`src/rtl/seq_divider.sv`:
```
`default_nettype none
// ============================================================================
//  Module   : seq_divider
//  Purpose  : Iterative restoring divider for the DIV/DIVU path. Retires one
//             quotient bit per clock; quotient goes to LO, remainder to HI.
//             Optional macro DIV_ZERO_FAST_EN: a divide-by-zero skips the
//             iteration phase and completes two cycles after acceptance.
//  Revision : 1.0  initial release
// ============================================================================
module seq_divider #(
   parameter int WIDTH = 32
) (
   input  logic             clk,
   input  logic             rst,
   input  logic             start,
   input  logic             is_signed,
   input  logic [WIDTH-1:0] a,
   input  logic [WIDTH-1:0] b,
   output logic             busy,
   output logic             done,
   output logic [WIDTH-1:0] quotient,
   output logic [WIDTH-1:0] remainder,
   output logic             div_by_zero
);

   localparam int c_cnt_w = $clog2(WIDTH + 1);

   typedef enum logic [1:0] {
      S_IDLE = 2'd0,
      S_RUN  = 2'd1,
      S_FIX  = 2'd2
   } state_t;

   state_t             r_state;
   state_t             w_next;

   logic [WIDTH-1:0]   r_rem;        // partial remainder
   logic [WIDTH-1:0]   r_dvd;        // dividend magnitude, becomes quotient
   logic [WIDTH-1:0]   r_bmag;       // divisor magnitude
   logic [WIDTH-1:0]   r_araw;       // original dividend bits for div-by-zero
   logic               r_bzero;
   logic               r_qneg;
   logic               r_rneg;
   logic [c_cnt_w-1:0] r_cnt;
   logic               r_busy;
   logic               r_done;
   logic [WIDTH-1:0]   r_quotient;
   logic [WIDTH-1:0]   r_remainder;
   logic               r_dbz;

   logic               w_a_neg;
   logic               w_b_neg;
   logic [WIDTH-1:0]   w_a_mag;
   logic [WIDTH-1:0]   w_b_mag;
   logic [WIDTH:0]     w_shift;
   logic [WIDTH:0]     w_trial;
   logic               w_ge;

   // Operand magnitudes; the most negative value maps to itself as unsigned.
   assign w_a_neg = is_signed & a[WIDTH-1];
   assign w_b_neg = is_signed & b[WIDTH-1];
   assign w_a_mag = w_a_neg ? -a : a;
   assign w_b_mag = w_b_neg ? -b : b;

   // One restoring step: shift in the next dividend bit, then trial-subtract.
   // The trial result's top bit doubles as the borrow (negative) indicator.
   assign w_shift = {r_rem, r_dvd[WIDTH-1]};
   assign w_trial = w_shift - {1'b0, r_bmag};
   assign w_ge    = ~w_trial[WIDTH];

   // State register.
   always_ff @(posedge clk) begin
      if (rst) r_state <= S_IDLE;
      else     r_state <= w_next;
   end

   // Next-state logic.
   always_comb begin
      w_next = r_state;
      case (r_state)
         S_IDLE: begin
            if (start) begin
`ifdef DIV_ZERO_FAST_EN
               w_next = (b == '0) ? S_FIX : S_RUN;
`else
               w_next = S_RUN;
`endif
            end
         end
         S_RUN:   if (r_cnt == c_cnt_w'(1)) w_next = S_FIX;
         S_FIX:   w_next = S_IDLE;
         default: w_next = S_IDLE;
      endcase
   end

   // Datapath: operand capture, iteration, sign fix-up and result hold.
   always_ff @(posedge clk) begin
      if (rst) begin
         r_rem       <= '0;
         r_dvd       <= '0;
         r_bmag      <= '0;
         r_araw      <= '0;
         r_bzero     <= 1'b0;
         r_qneg      <= 1'b0;
         r_rneg      <= 1'b0;
         r_cnt       <= '0;
         r_busy      <= 1'b0;
         r_done      <= 1'b0;
         r_quotient  <= '0;
         r_remainder <= '0;
         r_dbz       <= 1'b0;
      end else begin
         r_done <= 1'b0;
         case (r_state)
            S_IDLE: begin
               if (start) begin
                  r_dvd   <= w_a_mag;
                  r_bmag  <= w_b_mag;
                  r_araw  <= a;
                  r_bzero <= (b == '0);
                  r_qneg  <= w_a_neg ^ w_b_neg;
                  r_rneg  <= w_a_neg;
                  r_rem   <= '0;
                  r_cnt   <= c_cnt_w'(WIDTH);
                  r_busy  <= 1'b1;
               end
            end
            S_RUN: begin
               r_rem <= w_ge ? w_trial[WIDTH-1:0] : w_shift[WIDTH-1:0];
               r_dvd <= {r_dvd[WIDTH-2:0], w_ge};
               r_cnt <= r_cnt - c_cnt_w'(1);
            end
            S_FIX: begin
               if (r_bzero) begin
                  r_quotient  <= '1;
                  r_remainder <= r_araw;
                  r_dbz       <= 1'b1;
               end else begin
                  r_quotient  <= r_qneg ? -r_dvd : r_dvd;
                  r_remainder <= r_rneg ? -r_rem : r_rem;
                  r_dbz       <= 1'b0;
               end
               r_done <= 1'b1;
               r_busy <= 1'b0;
            end
            default: ;
         endcase
      end
   end

   assign busy        = r_busy;
   assign done        = r_done;
   assign quotient    = r_quotient;
   assign remainder   = r_remainder;
   assign div_by_zero = r_dbz;

endmodule
`default_nettype wire

```
`config.mk`:
```
export PLATFORM = ihp-sg13g2
export DESIGN_NAME = seq_divider
export DESIGN_NICKNAME = d
export VERILOG_FILES = /design/src/rtl/seq_divider.sv
export SDC_FILE = /design/constraint.sdc
export NUM_CORES = 1
export LEC_CHECK = 0
export BUFFER_PORTS_ARGS = -buffer_cell sg13g2_buf_2
export CAP_MARGIN = 20
export CORE_MARGIN = 24
export CORE_UTILIZATION = 30
export CTS_CLUSTER_DIAMETER = 120
export DETAILED_ROUTE_END_ITERATION = 8
export PLACE_DENSITY = 0.52
export SLEW_MARGIN = 20
export SYNTH_ARGS = -nofsm -noshare
export SYNTH_HDL_FRONTEND = slang
export SYNTH_SLANG_ARGS = --single-unit
```
`constraint.sdc`:
```
create_clock -name clk -period 3.7 [get_ports clk]
set_input_delay 0.555 -clock clk [delete_from_list [all_inputs] [get_ports clk]]
set_output_delay 0.555 -clock clk [all_outputs]
set_load 0.1 [all_outputs]
```
## Yosys cells after proc, flatten, opt, wreduce, memory -nomap -nowiden

Cells that the tools add are included.

| cells by class | value |
|---|---|
| multiplexer cells | 20 |
| $add $sub $neg | 6 |
| bitwise logic cells | 4 |
| eq/ne operators | 5 |
| reduce and logical (&&, ||, !) cells | 8 |

Operators with widths:

| kind | count |
|---|---|
| $mux W32 | 9 |
| $neg A32 Y32 | 4 |
| $pmux W32 S2 | 2 |
| $sub A33 B32 Y33 | 1 |
| $logic_not A32 Y1 | 1 |
| $pmux W6 S2 | 1 |
| $reduce_and A2 Y1 | 4 |
| $eq A6 B1 Y1 const B | 1 |
| $mux W6 | 1 |
| $sub A6 B1 Y6 const B | 1 |
| $mux W2 | 2 |
| $ne A2 B2 Y1 const B | 2 |
| $pmux W2 S2 | 1 |
| $reduce_bool A2 Y1 | 2 |
| $mux W1 | 3 |
| $and A1 B1 Y1 | 2 |
| $eq A2 B1 Y1 const B | 1 |
| $eq A2 B2 Y1 const B | 1 |
| $logic_not A2 Y1 | 1 |
| $pmux W1 S2 | 1 |
| $not A1 Y1 | 1 |
| $xor A1 B1 Y1 | 1 |

| word-level totals | value |
|---|---|
| bits in registers | 206 |
| logic and storage cells | 57 |

## Depth between registers and ports, before layout

Gate-level depths: netlist of the first run.

| logic depth | value |
|---|---|
| word-level depth | 4 |
| gate-level depth with buffers | 18 |
| depth with buffers taken out | 12 |

## Worst setup path before layout of the first run

Ideal clock, no wire load.

| path | value |
|---|---|
| kind | input to register |
| from | in b[0] |
| to | reg r_bmag[28] |
| data required time | 3.570 ns |
| stages on the path | 16 |
| data arrival time | 2.411 ns |
| slack | 1.160 ns |
| setup time | 0.130 ns |
| path through | buf_4 -> nor4_2 -> and4_1 -> buf_8 -> nand4_1 -> nor4_2 -> and4_1 -> buf_2 -> nand4_1 -> or2_1 -> buf_4 -> nor4_2 -> a21oi_1 -> xor2_1 -> nor2_2 -> nor3_1 |

| between the ends | value |
|---|---|
| cells in the longest elaborated chain, start to end | 2 |

RTL lines:

| item | RTL line | source |
|---|---|---|
| from (decl) | 18 | `input logic [WIDTH-1:0] b,` |
| $neg A32 Y32 | 63 | `assign w_b_mag = w_b_neg ? -b : b;` |
| $mux W32 | 63 |  |
| to (signal assigned) | 118 | `r_bmag <= w_b_mag;` |
| to (decl) | 39 | `logic [WIDTH-1:0] r_bmag;` |

No other way between the ends.
A chain may end at the register's enable or synchronous reset.

## Worst setup path after layout of the first run

| path | value |
|---|---|
| from | reg r_bmag[0] |
| to | reg r_rem[16] |

| between the ends | value |
|---|---|
| cells in the longest elaborated chain, start to end | 3 |

RTL lines:

| item | RTL line | source |
|---|---|---|
| $sub A33 B32 Y33 | 68 | `assign w_trial = w_shift - {1'b0, r_bmag};` |
| $mux W32 | 129 | `r_rem <= w_ge ? w_trial[WIDTH-1:0] : w_shift[WIDTH-1:0];` |
| $pmux W32 S2 | 114 | `case (r_state)` |
| to (signal assigned) | 129 |  |
| to (decl) | 37 | `logic [WIDTH-1:0] r_rem;` |

No other way between the ends.

==> results of run 1 <==
-- power groups by stage --
stage                     Clock [µW]  Combinational, µW  Sequential, µW
after global routing            2130                650            3230
final                           2020                574            3220
after global placement             0                567            3250
after detailed placement           0                573            3250
after CTS                       2040                575            3230
after floorplan                    0                462            3220
-- stage by stage --
stage	power, µW	hold WS (ps)	cells	setup slack (ps)	area (µm²)
finish	5820	292	2172	834	28900
CTS	5840	288	2172	811	28900
global placement	3810	277	2138	839	27400
global route	6010	300	2172	499	28900
detailed placement	3820	281	2138	787	27400
floorplan	3680	278	2080	1160	27200
-- cell families after synthesis --
logic type	count (synthesis)	synth area share (%)
AND/OR/NAND/NOR	799	26.3
AO/OA/AOI/OAI	385	15.1
buffers and inverters	326	10.4
flip-flops	206	39.2
XOR/XNOR	155	8.75
multiplexers	3	0.212
other	1	0.0282
-- worst max-delay path, cell delays in order, from the launching register on --
cell,delay (ps)
dfrbpq_1,200
nor2b_2,150
a221oi_1,150
o21ai_1,290
a21o_2,200
nand3b_1,160
a221oi_1,280
nor4_1,120
nor4_2,260
a21o_1,130
nand3_1,240
buf_1,220
buf_1,180
a21o_1,130
nand3_1,40
-- final cells by class --
class	count	area [µm²]
inverter	107	628
sequential	206	10100
clock buffer	33	1500
timing repair buffer	277	2260
multi-input combinational	1342	12900
clock inverter	1	7.26
fill	5643	55200
tie	206	1500
-- registers in the layout (all words and copies together) (netlist names) --
signal and count:
busy 1, r_rem 32, r_dvd 32, r_araw 32
done 1, r_cnt 6, r_state 2, div_by_zero 1
r_bzero 1, quotient 32, r_rneg 1, remainder 32
r_bmag 32, r_qneg 1
-- synthesized netlist by cell type, types with 4 or more instances --
library cell / number / area share [%]
buf_8: 17 / 1.6
buf_1: 175 / 4.9
buf_4: 12 / 0.68
dfrbpq_1: 206 / 39
xor2_1: 34 / 1.9
buf_2: 13 / 0.46
a21o_1: 33 / 1.6
nor2b_1: 34 / 1.2
a21oi_1: 170 / 6.0
and4_1: 7 / 0.40
nor4_2: 10 / 0.85
and3_1: 4 / 0.20
nand3_1: 45 / 1.6
a22oi_1: 8 / 0.34
nand4_1: 40 / 1.7
and2_1: 13 / 0.46
o21ai_1: 129 / 4.5
nand3b_1: 15 / 0.74
nand2_1: 305 / 8.6
nand2b_1: 30 / 1.1
nor4_1: 17 / 0.72
nand2b_2: 4 / 0.23
a221oi_1: 43 / 2.4
nor3_1: 53 / 1.9
nor2_1: 195 / 5.5
xnor2_1: 121 / 6.8
inv_1: 101 / 2.1
or4_1: 6 / 0.34
or2_1: 10 / 0.35
-- how the worst max path moves through the flow --
stage / startpoint / end / slack [ps]
after floorplan: b[0] / r_bmag[28]$_SDFFE_PP0P_ / 1160
after global placement: a[0] / r_dvd[31]$_SDFFE_PP0P_ / 840
after detailed placement: a[0] / r_dvd[31]$_SDFFE_PP0P_ / 790
after CTS: r_bmag[0]$_SDFFE_PP0P_ / r_rem[22]$_SDFFE_PP0P_ / 810
after global routing: r_bmag[0]$_SDFFE_PP0P_ / r_rem[22]$_SDFFE_PP0P_ / 500
final: r_bmag[0]$_SDFFE_PP0P_ / r_rem[16]$_SDFFE_PP0P_ / 830
-- per-layer routing --
layer	wire length, µm	global-route usage [%]
Metal5	28	0
Metal4	1250	0
Metal3	24600	9.96
Metal2	33200	16.8
==> results.md, run 1 <==
- Ratio of cells with drive above 1 in the final layout: 9.25%
- Crit Path Class: register to register
- Final wirelength: 59.1 mm
- Vias: 12600
- Die H: 341 µm
- Port bufs: 134
- Vias/cell: 5.82
- Starting density of the core: 30.6%
- Placer Congestion: 0.503
- Gr usage total: 6.52%
- Diode count: 0
- Max Fclk: 349 MHz
- N_taps: 0
- Comb pwr share: 9.9%
- Commonest non-fill, non-tap cells in the layout: nand2_1, dfrbpq_1, tiehi
- First-pass GRT wire length: 89.8 mm
- Pre-antenna DRT Iters: 4
- Pins over their fanout limit: 0
- Initial antenna violation count: 0
- Pwr Density: 201 nW/µm²
- Reg2reg setup slack: 830 ps
- CTS Sinks: 206
- Largest net degree at the start of global routing: 9
- Setup crit end kind: register
- Max Slew Vio Count: 0
- Worst Max-Slew Pin Slew: 565 ps
- Worst hold endpoint: busy$_SDFFE_PP0P_
- Worst skew pair latency: 260 ps
- Cells on Worst Hold Path: 2
- Synthesized area per cell: 13.7 µm²
- RR Startpoint: r_bmag[0]$_SDFFE_PP0P_
- Root Driver: buf_16
- Post-synth top flop: dfrbpq_1
- Ports: 135
- Critical R2R Capture: r_rem[16]$_SDFFE_PP0P_
- Cell leakage power: 3.54 µW
- Cells after Synth: 1875
- Int Pwr: 4660 µW
- Postcts setup bufs: 0
- Net count, final: 2239
- Cell Area, Synth: 25700 µm²
- Unrepaired setup endpoints after global routing: no
- Skew final: 8.17 ps
- Status: finished clean
- Tcrit/Tclk final: 77.5%
- Clock Power Share: 34.7%
- Final Hold Fails: 0
- Post-DP HPWL: 48.4 mm
- IR drop worst, VDD: 0.00318 V
- Maxcap violations: 0
- Req. time, crit path: 3840 ps
- Rel. slew slack: 77.5%
- H-tree Lvls: 2
- Remaining DRCs: 0
- Total core area: 84100 µm²
- Crit-path max FO: 8
- Post-route ant nets: 0
- Vias in the first global route: 12900
- Starting DRT DRC Count: 696
- Worst Setup Start Kind: register
- Final min period: 2870 ps
- Hold Crit Start: busy$_SDFFE_PP0P_
- Area grow syn2layout: 12.4%
- Setup_tns: 0 ps
- Yosys cell types: 43
- Final setup viols: 0
- CTS Buffer Depth: 3
- Die width: 341 µm
- Yosys Warn Count: 1
- Number of buffers created by CTS: 31
- Die area: 116000 µm²
- Seq cells post-synth: 206
- # hold bufs at CTS: 0
- Worst Hold Class: register to register
- TritonCTS clock tree: done
- Gr ovfl total: 0
- CTS clk-pin slew, worst paths: 30 ps
- Sequential power share: 55.4%
- Commonest non-fill, non-tap cell in the layout: nand2_1
- # resized after CTS: 0
- Seq/Total Area, Yosys: 39.2%
- P_sw: 1150 µW
- Switching Share: 19.8%
- Util after Layout: 34.4%
- Reg2Reg Depth: 14
- Worst EP arrival: 3010 ps
- Row count: 76
- Avg WL per Cell: 27.2 µm
(Power assumes the default switching activity.)
==> inputs of run 2 (changes only) <==
==> constraint.sdc (replaced) <==
create_clock -name clk -period 2.8 [get_ports clk]
set_input_delay 0.42 -clock clk [delete_from_list [all_inputs] [get_ports clk]]
set_output_delay 0.42 -clock clk [all_outputs]
set_load 0.1 [all_outputs]
==> run 2 against run 1 <==
- non-clock buffer count up 17
- global-route usage about the same
- register-to-register slack worse by 580 ps
- first-iteration DRC count down 5.2%
- sequential share of layout area down 0.19 points
- wire length up 0.14%
- critical endpoint unchanged
- highest routed layer unchanged
==> results.md, run 2 (same netlist as run 1, synthesis figures left out) <==
- Critical Path End: r_rem[16]$_SDFFE_PP0P_
- Placer Congestion: 0.504
- Final wirelength: 59.2 mm
- Max Fclk: 392 MHz
- Grt Metal4 use: 0.00727%
- Root Driver: buf_16
- Dpl ws: 159 ps
- Cells on Worst Hold Path: 2
- Skew final: 8.77 ps
- Rel. slew slack: 78.4%
- Worst skew pair latency: 260 ps
- Number of buffers created by CTS: 31
- Initial antenna violation count: 0
- Remaining DRCs: 0
- Net count, final: 2256
- Tcrit/Tclk final: 91.0%
- Dpl cells: 2153
- Pre-antenna DRT Iters: 5
- Setup_tns: 0 ps
- Worst EP arrival: 2690 ps
- Final Non-Filler Cells: 2189
- Avg WL per Cell: 27.0 µm
- Die area: 116000 µm²
- Pwr Density: 265 nW/µm²
- CTS clk-pin slew, worst paths: 30 ps
- Ratio of cells with drive above 1 in the final layout: 9.55%
- Vias/cell: 5.81
- Gr ovfl total: 0
- Reg2reg setup slack: 250 ps
- Max Slew Vio Count: 0
- Largest net degree at the start of global routing: 9
- # resized after CTS: 0
- Starting DRT DRC Count: 660
- Diode count: 0
- RR Startpoint: r_rem[1]$_SDFFE_PP0P_
- Req. time, crit path: 2940 ps
- Final min period: 2550 ps
- Pins over their fanout limit: 0
- Critical Path Start: r_rem[1]$_SDFFE_PP0P_
- GR Util Metal3: 9.81%
- Maxcap violations: 0
- Unrepaired setup endpoints after global routing: no
- Area grow syn2layout: 13.0%
- WL Metal3: 24.7 mm
- Reg2Reg Depth: 16
- Status: finished clean
- Crit Path Class: register to register
- H-tree Lvls: 2
- # hold bufs at CTS: 0
- Die H: 341 µm
- Row count: 76
- Post-route ant nets: 0
- Fillers: 5664
- Post-DP HPWL: 48.3 mm
- Commonest non-fill, non-tap cell in the layout: nand2_1
- Gr usage total: 6.48%
- Final Hold Fails: 0
- Vias in the first global route: 12800
- Ports: 135
- Die width: 341 µm
- CTS Buffer Depth: 3
- Metal2 global-route usage: 16.8%
- Postcts setup bufs: 0
- N_taps: 0
- Cell leakage power: 3.53 µW
- Metal4 wire len: 1.18 mm
- GR peak layer: Metal2
- Crit-path max FO: 8
- Port bufs: 134
- Final setup viols: 0
- IR drop worst, VDD: 0.00306 V
- Critical R2R Capture: r_rem[16]$_SDFFE_PP0P_
- Final worst slack: 251 ps
- Metal2 WL: 33.3 mm
- Commonest non-fill, non-tap cells in the layout: nand2_1, dfrbpq_1, tiehi
- Total core area: 84100 µm²
- Vias: 12700
- Worst Max-Slew Pin Slew: 541 ps
- Starting density of the core: 30.6%
- Worst Setup Start Kind: register
- First-pass GRT wire length: 89.2 mm
- Setup crit end kind: register
- CTS Sinks: 206
- Worst Hold Class: register to register
- TritonCTS clock tree: done
[run 2: stage by stage]
step | hold slack, ps | area, µm² | power [µW] | util, %
2_1_floorplan | 278 | 27200 | 4860 | -
3_3_place_gp | 280 | 27600 | 5050 | 32.8
3_5_place_dp | 278 | 27600 | 5060 | 32.8
4_1_cts | 285 | 29100 | 7730 | 34.6
5_1_grt | 303 | 29100 | 7960 | 34.6
6_report | 284 | 29100 | 7700 | 34.6
[run 2: worst min-delay path by stage]
stage	from	to	slack, ps
6_report	busy$_SDFFE_PP0P_	busy$_SDFFE_PP0P_	280
5_1_grt	rst	div_by_zero$_SDFFE_PP0P_	300
4_1_cts	busy$_SDFFE_PP0P_	busy$_SDFFE_PP0P_	290
3_5_place_dp	busy$_SDFFE_PP0P_	busy$_SDFFE_PP0P_	280
3_3_place_gp	busy$_SDFFE_PP0P_	busy$_SDFFE_PP0P_	280
2_1_floorplan	r_araw[20]$_SDFFE_PP0P_	r_araw[20]$_SDFFE_PP0P_	280
[run 2: critical path, stage by stage, from the launching register on]
cell	delay, ps
dfrbpq_1	200
buf_1	170
inv_16	40
a221oi_1	80
buf_2	130
o21ai_1	160
a21o_2	170
nand3b_1	180
a221oi_1	250
nor4_1	110
nor4_2	200
a21o_1	120
nand3_1	150
buf_2	160
buf_1	150
a21o_1	130
nand3_1	40
[run 2: per-layer routing]
metal / part of all wire, % / vias up
Metal1: - / 6763
Metal2: 56 / 5761
Metal3: 42 / 184
Metal4: 2.0 / 2
Metal5: 0.0034 / -
[run 2: power breakdown]
part	total, µW	internal (µW)	switching [µW]
Clock	2670	1720	951
Combinational	768	283	485
Sequential	4260	4160	97.6
[run 2: final cells by class]
cell class	instances	area (µm²)	share of cell area, %
Multi-Input combinational cell	1342	12900	44.5
Sequential cell	206	10100	34.7
Timing Repair Buffer	294	2420	8.32
Clock buffer	33	1500	5.15
Tie cell	206	1500	5.14
Inverter	107	628	2.16
Clock inverter	1	7.26	0.0250
